--- src/rtl/trisc_pkg.sv ---
`default_nettype none
// ============================================================================
// trisc_pkg : shared widths, fetch FSM states and opcode names for TRISC
// Revision  : 1.0 - initial release
// ============================================================================
package trisc_pkg;

  localparam int OPC_W  = 5;
  localparam int OP_W   = 11;
  localparam int INSN_W = 16;

  typedef enum logic [1:0] {
    F_IDLE = 2'd0,
    F_REQ  = 2'd1,
    F_DONE = 2'd2
  } fetch_state_e;

  localparam logic [OPC_W-1:0] OPC_NOP = 5'd0;
  localparam logic [OPC_W-1:0] OPC_LDI = 5'd1;
  localparam logic [OPC_W-1:0] OPC_LD  = 5'd2;
  localparam logic [OPC_W-1:0] OPC_ST  = 5'd3;
  localparam logic [OPC_W-1:0] OPC_ADD = 5'd4;
  localparam logic [OPC_W-1:0] OPC_SUB = 5'd5;
  localparam logic [OPC_W-1:0] OPC_AND = 5'd6;
  localparam logic [OPC_W-1:0] OPC_OR  = 5'd7;
  localparam logic [OPC_W-1:0] OPC_XOR = 5'd8;
  localparam logic [OPC_W-1:0] OPC_JMP = 5'd9;
  localparam logic [OPC_W-1:0] OPC_BZ  = 5'd10;

endpackage
`default_nettype wire

--- src/rtl/trisc_op_decode.sv ---
`default_nettype none
// ============================================================================
// trisc_op_decode : combinational one-hot opcode and field decode of IR
// Revision        : 1.0 - initial release
// ============================================================================
module trisc_op_decode
  import trisc_pkg::*;
(
  input  logic [INSN_W-1:0] ir,
  output logic [OP_W-1:0]   op,
  output logic [2:0]        ra,
  output logic [2:0]        rb,
  output logic [7:0]        imm,
  output logic              illegal
);

  logic [OPC_W-1:0] opcode;

  assign opcode = ir[15:11];
  assign ra     = ir[10:8];
  assign rb     = ir[7:5];
  assign imm    = ir[7:0];

  // Opcodes beyond the last named one have no op line and are flagged.
  always_comb begin
    op      = '0;
    illegal = 1'b1;
    if (opcode <= OPC_BZ) begin
      op      = OP_W'(1) << opcode;
      illegal = 1'b0;
    end
  end

endmodule
`default_nettype wire

--- src/rtl/trisc_fetch_decode.sv ---
`default_nettype none
// ============================================================================
// trisc_fetch_decode : PC, instruction fetch FSM with ack timeout, and decode
// Revision           : 1.0 - initial release
// ============================================================================
module trisc_fetch_decode
  import trisc_pkg::*;
#(
  parameter int ADDR_W      = 8,
  parameter int ACK_TIMEOUT = 15
) (
  input  logic              CLK,
  input  logic              CLR,
  input  logic              ir_ld,
  input  logic              pc_inc,
  input  logic              pc_ld,
  input  logic [ADDR_W-1:0] pc_target,
  input  logic [15:0]       mem_rdata,
  input  logic              mem_ack,
  output logic              mem_req,
  output logic [ADDR_W-1:0] mem_addr,
  output logic [OP_W-1:0]   op,
  output logic [2:0]        ra,
  output logic [2:0]        rb,
  output logic [7:0]        imm,
  output logic              busy,
  output logic              fetch_done,
  output logic              illegal,
  output logic              fetch_err
);

  localparam int                CNT_W   = $clog2(ACK_TIMEOUT + 1);
  localparam logic [CNT_W-1:0] TO_LAST = CNT_W'(ACK_TIMEOUT - 1);

  fetch_state_e      state_q, state_d;
  logic [ADDR_W-1:0] pc_q, pc_d;
  logic [INSN_W-1:0] ir_q, ir_d;
  logic [CNT_W-1:0]  cnt_q, cnt_d;
  logic              fetch_err_q, fetch_err_d;

  always_ff @(posedge CLK or negedge CLR) begin
    if (!CLR) begin
      state_q     <= F_IDLE;
      pc_q        <= '0;
      ir_q        <= '0;
      cnt_q       <= '0;
      fetch_err_q <= 1'b0;
    end else begin
      state_q     <= state_d;
      pc_q        <= pc_d;
      ir_q        <= ir_d;
      cnt_q       <= cnt_d;
      fetch_err_q <= fetch_err_d;
    end
  end

  always_comb begin
    state_d     = state_q;
    pc_d        = pc_q;
    ir_d        = ir_q;
    cnt_d       = cnt_q;
    fetch_err_d = fetch_err_q;

    case (state_q)
      F_IDLE: begin
        if (ir_ld) begin
          state_d = F_REQ;
          cnt_d   = '0;
        end
      end
      F_REQ: begin
        // An ack on the final waiting cycle still wins over the timeout.
        if (mem_ack) begin
          ir_d    = mem_rdata;
          state_d = F_DONE;
        end else if (cnt_q == TO_LAST) begin
          fetch_err_d = 1'b1;
          state_d     = F_IDLE;
        end else begin
          cnt_d = cnt_q + CNT_W'(1);
        end
      end
      F_DONE:  state_d = F_IDLE;
      default: state_d = F_IDLE;
    endcase

    // PC is frozen while a request is outstanding so mem_addr cannot move.
    if (state_q != F_REQ) begin
      if (pc_ld) begin
        pc_d = pc_target;
      end else if (pc_inc) begin
        pc_d = pc_q + ADDR_W'(1);
      end
    end
  end

  assign mem_req    = (state_q == F_REQ);
  assign busy       = (state_q != F_IDLE);
  assign fetch_done = (state_q == F_DONE);
  assign mem_addr   = pc_q;
  assign fetch_err  = fetch_err_q;

  trisc_op_decode u_op_decode (
    .ir      (ir_q),
    .op      (op),
    .ra      (ra),
    .rb      (rb),
    .imm     (imm),
    .illegal (illegal)
  );

endmodule
`default_nettype wire
--- config.mk ---
export PLATFORM = asap7
export DESIGN_NAME = trisc_fetch_decode
export DESIGN_NICKNAME = d
export VERILOG_FILES = /design/src/rtl/trisc_pkg.sv /design/src/rtl/trisc_op_decode.sv /design/src/rtl/trisc_fetch_decode.sv
export SDC_FILE = /design/constraint.sdc
export NUM_CORES = 1
export LEC_CHECK = 0
export ABC_AREA = 1
export BUFFER_PORTS_ARGS = -buffer_cell BUFx2_ASAP7_75t_R
export CAP_MARGIN = 20
export CORE_UTILIZATION = 35
export CORNER = BC
export CTS_BUF_LIST = BUFx2_ASAP7_75t_R BUFx4_ASAP7_75t_R BUFx8_ASAP7_75t_R
export DETAILED_ROUTE_END_ITERATION = 10
export GPL_TIMING_DRIVEN = 1
export HOLD_SLACK_MARGIN = 3.0
export RECOVER_POWER = 50
export SLEW_MARGIN = 20
export SYNTH_ARGS = -nofsm -noshare
export SYNTH_HDL_FRONTEND = slang
export SYNTH_SLANG_ARGS = --single-unit
--- constraint.sdc ---
# times in ps, capacitances in fF
create_clock -name CLK -period 185 [get_ports CLK]
set_input_delay 9.25 -clock CLK [delete_from_list [all_inputs] [get_ports CLK]]
set_output_delay 9.25 -clock CLK [all_outputs]
set_load 1 [all_outputs]
After elaboration in Yosys (flattened, before gate mapping)
Cells that the tools add are included.
{ "totals": {"elab_cells": 39, "inputBits": 30, "regBits": 31, "out_inout_bits": 38} }
{ "classes": {"addsub": 2, "n_reduce_logical": 9, "bitwise": 1, "mux": 12, "shifts": 1, "magnitude_cmp": 1, "eq_ne": 8} }
{ "op_table": {"columns": ["op", "count"], "rows": [
  ["$mux W8", 2],
  ["$mux W4", 3],
  ["$mux W11", 1],
  ["$shl A1 B5 Y11 const A", 1],
  ["$add A8 B1 Y8 const B", 1],
  ["$pmux W4 S2", 1],
  ["$mux W2", 3],
  ["$ne A2 B2 Y1 const B", 3],
  ["$reduce_and A2 Y1", 3],
  ["$reduce_bool A2 Y1", 3],
  ["$le A5 B4 Y1 const B", 1],
  ["$add A4 B1 Y4 const B", 1],
  ["$eq A4 B4 Y1 const B", 1],
  ["$pmux W2 S2", 1],
  ["$reduce_and A4 Y1", 1],
  ["$ne A3 B2 Y1 const B", 1],
  ["$reduce_and A3 Y1", 1],
  ["$eq A2 B1 Y1 const B", 1],
  ["$eq A2 B2 Y1 const B", 1],
  ["$logic_not A2 Y1", 1],
  ["$ne A2 B1 Y1 const B", 1],
  ["$mux W1", 1],
  ["$not A1 Y1", 1]
]} }

Longest topological paths before layout
Gate-level depths: netlist of the first run.
{ "logic_depth": {"ltp_word": 4, "depth_mapped": 7, "mapped_depth_nobuf": 7} }

Hierarchy
A second synthesis of the first run with hierarchy kept.
{ "unflattened": {"cells_unflattened": 228, "area_unflattened_um2": 28.708} }
{ "by_module_without_submodules": {"columns": ["module", "cells_each", "instances", "area_each_um2", "seq_area_each_um2"], "rows": [
  ["trisc_fetch_decode", 188, 1, 25.209, 11.751],
  ["trisc_op_decode", 40, 1, 3.499, 0.000]
]} }

Worst setup path after synthesis of the first run
OpenSTA, ideal clock, no wires.
{ "synth_timing": {"path_type": "flip-flop to flip-flop", "startpoint": "register state_q[1]", "endpoint": "register pc_q[6], in the netlist mem_addr[6]", "setup_ps": 15.1, "t_required_ps": 169.9, "period_less_slack_ps": 168.2, "n_path_buf": 0, "path_stages_with_launch": 6, "slack_ps": 16.8, "t_arrival_ps": 153.1, "cell_sequence": "DFFASRHQNx1 NAND2x2 OAI21x1 INVx6 OAI21x1 OAI21x1"} }
{ "synth_between": {"elab_chain_len": 2} }
{ "synth_rtl": {"columns": ["item", "line_no", "rtl"], "rows": [
  ["start: declaration", "trisc_fetch_decode.sv:35", "fetch_state_e state_q, state_d;"],
  ["start signal: assignment", "trisc_fetch_decode.sv:49", "state_q <= state_d;"],
  ["$ne A2 B1 Y1", "trisc_fetch_decode.sv:88", "if (state_q != F_REQ) begin"],
  ["$reduce_and A2 Y1 (no source line)", null, null],
  ["end signal: assignment", "trisc_fetch_decode.sv:50", "pc_q <= pc_d;"],
  ["end: declaration", "trisc_fetch_decode.sv:36", "logic [ADDR_W-1:0] pc_q, pc_d;"]
]} }
Every way passes these cells.
A chain may end at the register's enable or synchronous reset.

Worst setup path after layout of the first run
{ "layout_timing": {"startpoint": "register ir_q[13]", "endpoint": "output illegal"} }
{ "layout_between": {"elab_chain_len": 2} }
{ "layout_rtl": {"columns": ["item", "line_no", "rtl"], "rows": [
  ["start: declaration", "trisc_fetch_decode.sv:37", "logic [INSN_W-1:0] ir_q, ir_d;"],
  ["start signal: assignment", "trisc_fetch_decode.sv:51", "ir_q <= ir_d;"],
  ["$le A5 B4 Y1", "trisc_op_decode.sv:28", "if (opcode <= OPC_BZ) begin"],
  ["$mux W1", "trisc_op_decode.sv:28", null],
  ["end: declaration", "trisc_fetch_decode.sv:28", "output logic illegal,"]
]} }
Every way passes these cells.

==> results_dict.tcl, run 1 <==
set metrics [dict create \
    clock_power_share 0.121 \
    setup-tns-final_ps 0 \
    period_minus_slack_ps 176 \
    swShare 0.407 \
    crit_required_ps 176 \
    p_seq_frac 0.357 \
    leakagePower_nw 18.8 \
    crit_arrival_ps 167 \
    synth_cell_types 23 \
    synthAdderAreaFrac 0 \
    die_h_um 10.9 \
    hold_depth 3 \
    routed_via_density 5.22 \
    power.total_mw 1.45 \
    setup_viol 0 \
    crit_slowest_cell "DFFASRHQNx1" \
    ys_seq_area_frac 0.422 \
    postLayoutCellArea_um2 39.7 \
    clk_path_buf_depth 2 \
    core_area_um2 76.5 \
    cts_sinks 31 \
    crit_path_cell_trace "INVx1, OA21x2, AOI21x1, INVx1, BUFx2" \
    synthXorXnorAreaFrac 0.00576 \
    slowest_delay_ps 58 \
    crit_type "reg2out" \
    grt_overflow 0 \
    firstDrtPassIters 3 \
    drive_gt1_frac 0.408 \
    ff2ff_path_depth 6 \
    drtAntennaViolNets 0 \
    routed_wl_um 556 \
    post-dp-hpwl_um 415 \
    ir_worst_vdd_mv 6.57 \
    p_int_mw 0.863 \
    yosys.area_share.simple 0.238 \
    area_growth_pct 42.6 \
    cp-start-kind "register" \
    fin_crit_sh 0.953 \
    synth_comb_area_leader "simple AND/OR/NAND/NOR gates" \
    holdWs_ps 5.50 \
    status "completed" \
    rsz0062_at_grt "no" \
    pwr-share-comb 0.522 \
    crit_family "flip-flops" \
    finalHoldViolations 0 \
    drc 0 \
    crit_cells 5 \
    path_buf_inv 3 \
    relSlewSlack 0.676 \
    m4_length_um 56 \
    first_iter_violations 62 \
    grt_use_total 0.0589 \
    crit_fanout 6 \
    gp_congestion 0.507 \
    cts_buffers 5 \
    placedCellCount 366 \
    antenna_cells 0 \
    cts_resized 0 \
    synth_seq_cells 31 \
    cp_common_cell "INVx1" \
    ios 68 \
    synth_ff_type "DFFASRHQNx1" \
    yosysWarnings 1 \
    switching_power_mw 0.592 \
    final_nets 394 \
    final_max_slew_viol_count 0 \
    grt_max_degree 32 \
    synth_compound_area_frac 0.208 \
    worstMarginPinSlew_ps 104 \
    netlist_area_um2 27.8 \
    syn_avg_cell_area_um2 0.126 \
    num_vias 2239 \
    powerDensity_mw_per_mm2 36600 \
    post_dp_cell_area_um2 34.8 \
    synth_cells 221 \
    hp-class "in2reg" \
    cap_violations 0 \
    wl_m3_um 253 \
    worstSetupEndpointType "output port" \
    finalClockSkew_ps 2.79 \
    wl_m2_um 219 \
    fp.dieW_um 10.9 \
    fin_cells 429 \
    grt_pass1_vias 2173 \
    cts_tree "built" \
    initial_core_util 0.364 \
    wl_per_cell_um 1.30 \
    num_rows 32 \
    grt_pass1_wl_um 929 \
    path_clk_slew_ps 21 \
    dieArea_um2 119 \
    fmax_mhz 5670 \
    root_buffer "BUFx2" \
    port_buffers 67 \
    clock_latency_ps 36 \
    cts_htree_levels 2 \
    synthArstFlopShare 1.00 \
]
## per-layer routing
layer / up-vias / GRT usage / share of wire
M7: - / 0 / 0
M6: 0 / 0 / 0
M5: 0 / 0.0222 / 0.047
M4: 32 / 0.0284 / 0.10
M3: 128 / 0.112 / 0.46
M2: 1146 / 0.127 / 0.39
M1: 933 / - / -
## synthesized netlist by cell type, types with 2 or more instances
cell type    count  share of area
AND2x2           2         0.0063
AND3x1          13          0.041
AND5x1           2         0.0084
AO21x1          23          0.072
AOI21x1         12          0.050
BUFx2           17          0.045
BUFx3            3         0.0094
DFFASRHQNx1     31           0.42
INVx1           34          0.053
INVx3            2         0.0052
NAND2x1         18          0.057
NOR2x1          34           0.11
OA21x2           4          0.015
OAI21x1         17          0.071
## cells by family (layout without fill, tap and decap cells)
| family | after synthesis | count (layout) |
|---|---|---|
| and+or+nand+nor | 73 | 73 |
| buffers and inverters | 59 | 173 |
| AOI/OAI and AO/OA | 56 | 56 |
| DFF | 31 | 31 |
| other | 1 | 31 |
| xor gates and xnor gates | 1 | 1 |
## worst reg2reg max path, delay by kind of cell, from the launching register on
kind,cells,stage delay [ps]
AND/OR/NAND/NOR,3,57
flip-flops,1,56
buffers and inverters,2,32
AO/OA/AOI/OAI,1,14
## state kept, by name, indices dropped and copies added (netlist names)
signal / flops
state_q: 2
mem_addr: 8
fetch_err: 1
ir_q: 16
cnt_q: 4
## stage by stage
| step | utilization | setup WS [ps] |
|---|---|---|
| finish | 0.519 | 8.62 |
| global route | 0.519 | 0.237 |
| CTS | 0.511 | 0.348 |
| detailed placement | 0.455 | 17.5 |
| global placement | 0.455 | 19.7 |
| floorplan | - | 16.8 |
## path summary, 6_finish.rpt
| check | to | start | slack, ps |
|---|---|---|---|
| max | illegal | ir_q[13] | 9 |
| min | mem_addr[0] | pc_inc | 5 |
| max reg2reg | ir_q[4] | state_q[0] | 14 |
| min reg2reg | mem_addr[1] | mem_addr[1] | 43 |
| max in group asynchronous | ir_q[12] | CLR | 152 |
| min in group asynchronous | mem_addr[5] | CLR | 9 |
## layout make-up
cell class                      instances  area (um^2)
Inverter                               38         1.84
Tap cell                               64         1.87
Clock buffer                            8        0.787
Multi-Input combinational cell        130         12.6
Fill cell                             443         36.8
Tie cell                               31         1.36
Sequential cell                        31         11.8
Timing Repair Buffer                  127         9.49
## power groups by stage
| stage | sequential, mW | clock, mW | combinational, mW |
|---|---|---|---|
| finish | 0.519 | 0.176 | 0.759 |
| global route | 0.530 | 0.186 | 0.802 |
| CTS | 0.528 | 0.179 | 0.716 |
| detailed placement | 0.535 | 0 | 0.692 |
| global placement | 0.534 | 0 | 0.690 |
| floorplan | 0.500 | 0 | 0.588 |
## timing repair
item,4_1_cts,5_1_grt
hold buffers,48,0
setup buffers,0,7
endpoints found under the setup margin,0,1
endpoints found under the hold margin,56,0
## cells in the final DEF, fill, tap and decap left out, types with 4 or more instances in the layout
cell / count
NAND2x1: 18
NOR2x1: 34
AOI21x1: 12
BUFx2: 121
AO21x1: 23
AND3x1: 13
OAI21x1: 17
TIEHIx1: 31
OA21x2: 4
DFFASRHQNx1: 31
BUFx3: 11
INVx1: 34
(Power assumes the default switching activity.)
==> inputs of run 2 (changes only) <==
--- a/config.mk
+++ b/config.mk
@@ -8,6 +8,7 @@
 export ABC_AREA = 1
 export BUFFER_PORTS_ARGS = -buffer_cell BUFx2_ASAP7_75t_R
 export CAP_MARGIN = 20
+export CORE_ASPECT_RATIO = 0.5
 export CORE_UTILIZATION = 35
 export CORNER = BC
 export CTS_BUF_LIST = BUFx2_ASAP7_75t_R BUFx4_ASAP7_75t_R BUFx8_ASAP7_75t_R
==> run 2 against run 1 <==
Net effect: clock skew fell by 1.0 ps; largest cell class unchanged; fmax decreased by 1.1%; critical path depth fell by 1; highest routed layer unchanged; largest power group unchanged.
==> results_dict.tcl, run 2 (synthesized netlist as in run 1, its figures left out) <==
set metrics [dict create \
    setup-tns-final_ps 0 \
    worstMarginPinSlew_ps 101 \
    port_buffers 67 \
    period_minus_slack_ps 178 \
    largest_register "ir_q" \
    wl_m3_um 267 \
    cts_sinks 31 \
    post_dp_cell_area_um2 34.0 \
    final_cell_mix "BUFx2 (116), INVx1 (34), NOR2x1 (34)" \
    cap_violations 0 \
    drtAntennaViolNets 0 \
    drc 0 \
    ios 68 \
    firstDrtPassIters 2 \
    layout_commonest_cell "BUFx2" \
    grt_max_degree 34 \
    core_area_um2 78.1 \
    first_iter_violations 37 \
    final_nets 391 \
    grt_pass1_wl_um 937 \
    die_h_um 8.31 \
    relSlewSlack 0.684 \
    crit_required_ps 176 \
    grt_use_total 0.0583 \
    finalClockSkew_ps 1.77 \
    hp-class "in2reg" \
    wl_m2_um 211 \
    gp_congestion 0.539 \
    slowest_delay_ps 53 \
    fin_crit_sh 0.964 \
    path_clk_slew_ps 15 \
    largest_register_ffs 16 \
    setup_viol 0 \
    holdWs_ps 4.35 \
    ir_worst_vdd_mv 10.2 \
    post-place-ws_ps 13.4 \
    routed_via_density 5.59 \
    cts_resized 0 \
    crit_arrival_ps 169 \
    cts_htree_levels 2 \
    grt_overflow 0 \
    crit_path_cell_trace "INVx1, AND3x1, AND3x1, BUFx2" \
    wl_per_cell_um 1.39 \
    clock_latency_ps 40 \
    clk_path_buf_depth 2 \
    fillCellCount 406 \
    worstSetupEndpointType "output port" \
    dieArea_um2 121 \
    drive_gt1_frac 0.402 \
    grt_pass1_vias 2222 \
    fp.dieW_um 14.6 \
    area_growth_pct 39.6 \
    fin_ws_ps 6.69 \
    cp_common_cell "AND3x1" \
    leakagePower_nw 18.5 \
    cts_buffers 5 \
    rsz0062_at_grt "no" \
    fmax_mhz 5610 \
    root_buffer "BUFx4" \
    post-dp-hpwl_um 417 \
    crit_slowest_cell "DFFASRHQNx1" \
    crit_fanout 5 \
    initial_core_util 0.356 \
    final_max_slew_viol_count 0 \
    antenna_cells 0 \
    cts_tree "built" \
    routed_wl_um 564 \
    powerDensity_mw_per_mm2 37300 \
    num_vias 2276 \
    status "completed" \
    postLayoutCellArea_um2 38.8 \
    finalHoldViolations 0 \
    cp-start-kind "register" \
    m4_length_um 46 \
    crit_type "reg2out" \
    num_rows 23 \
]
[run 2: cell types whose count changed in the layout (fill, tap and decap cells not counted), sizes merged]
cell	previous run	this run
INV	38	39
BUF	135	130
[run 2: worst paths after layout]
| path | from | to | slack (ps) | depth (start not counted) |
|---|---|---|---|---|
| min in group asynchronous | CLR | ir_q[5] | 6 | 3 |
| max in group asynchronous | CLR | mem_addr[4] | 156 | 3 |
| setup / recovery | ir_q[12] | op[2] | 7 | 4 |
| hold reg to reg | mem_addr[1] | mem_addr[1] | 43 | 1 |
| setup reg to reg | state_q[1] | mem_addr[6] | 11 | 5 |
| hold / removal | mem_rdata[0] | ir_q[0] | 4 | 4 |
[run 2: through the flow]
step	power, mW	instances	utilization
global placement	1.21	345	0.435
CTS	1.42	401	0.490
detailed placement	1.22	345	0.435
finish	1.45	407	0.497
floorplan	1.09	251	-
global route	1.51	407	0.497
[run 2: final cells by class]
class	count	area, um^2	area share
Clock buffer	6	0.685	0.0176
Tap cell	46	1.34	0.0345
Tie cell	31	1.36	0.0349
Clock inverter	1	0.0583	0.00150
Inverter	38	1.84	0.0473
Multi-Input combinational cell	130	12.6	0.324
Sequential cell	31	11.8	0.303
Timing Repair Buffer	124	9.21	0.237
[run 2: power breakdown]
group          switching [mW]  internal, mW  leakage [nW]  total, mW
clock                  0.0860        0.0906         0.565      0.177
combinational           0.386         0.368          14.4      0.754
sequential              0.123         0.397          3.52      0.520
total                   0.595         0.855          18.5       1.45
[run 2: metal layers]
layer | global-route usage | part of all wire
M7 | 0 | 0
M6 | 0 | 0
M5 | 0.0237 | 0.067
M4 | 0.0200 | 0.082
M3 | 0.113 | 0.47
M2 | 0.129 | 0.37
[run 2: what timing repair did]
action | CTS | global route
setup buffers | 0 | 6
hold endpoints to repair | 56 | 0
setup endpoints to repair | 0 | 5
hold buffers | 49 | 0
[run 2: critical path: cells and delay by family (launching register included)]
kind                   cells  cell delay (ps)
flip-flops                 1               53
AND/OR/NAND/NOR            2               47
buffers and inverters      2               28
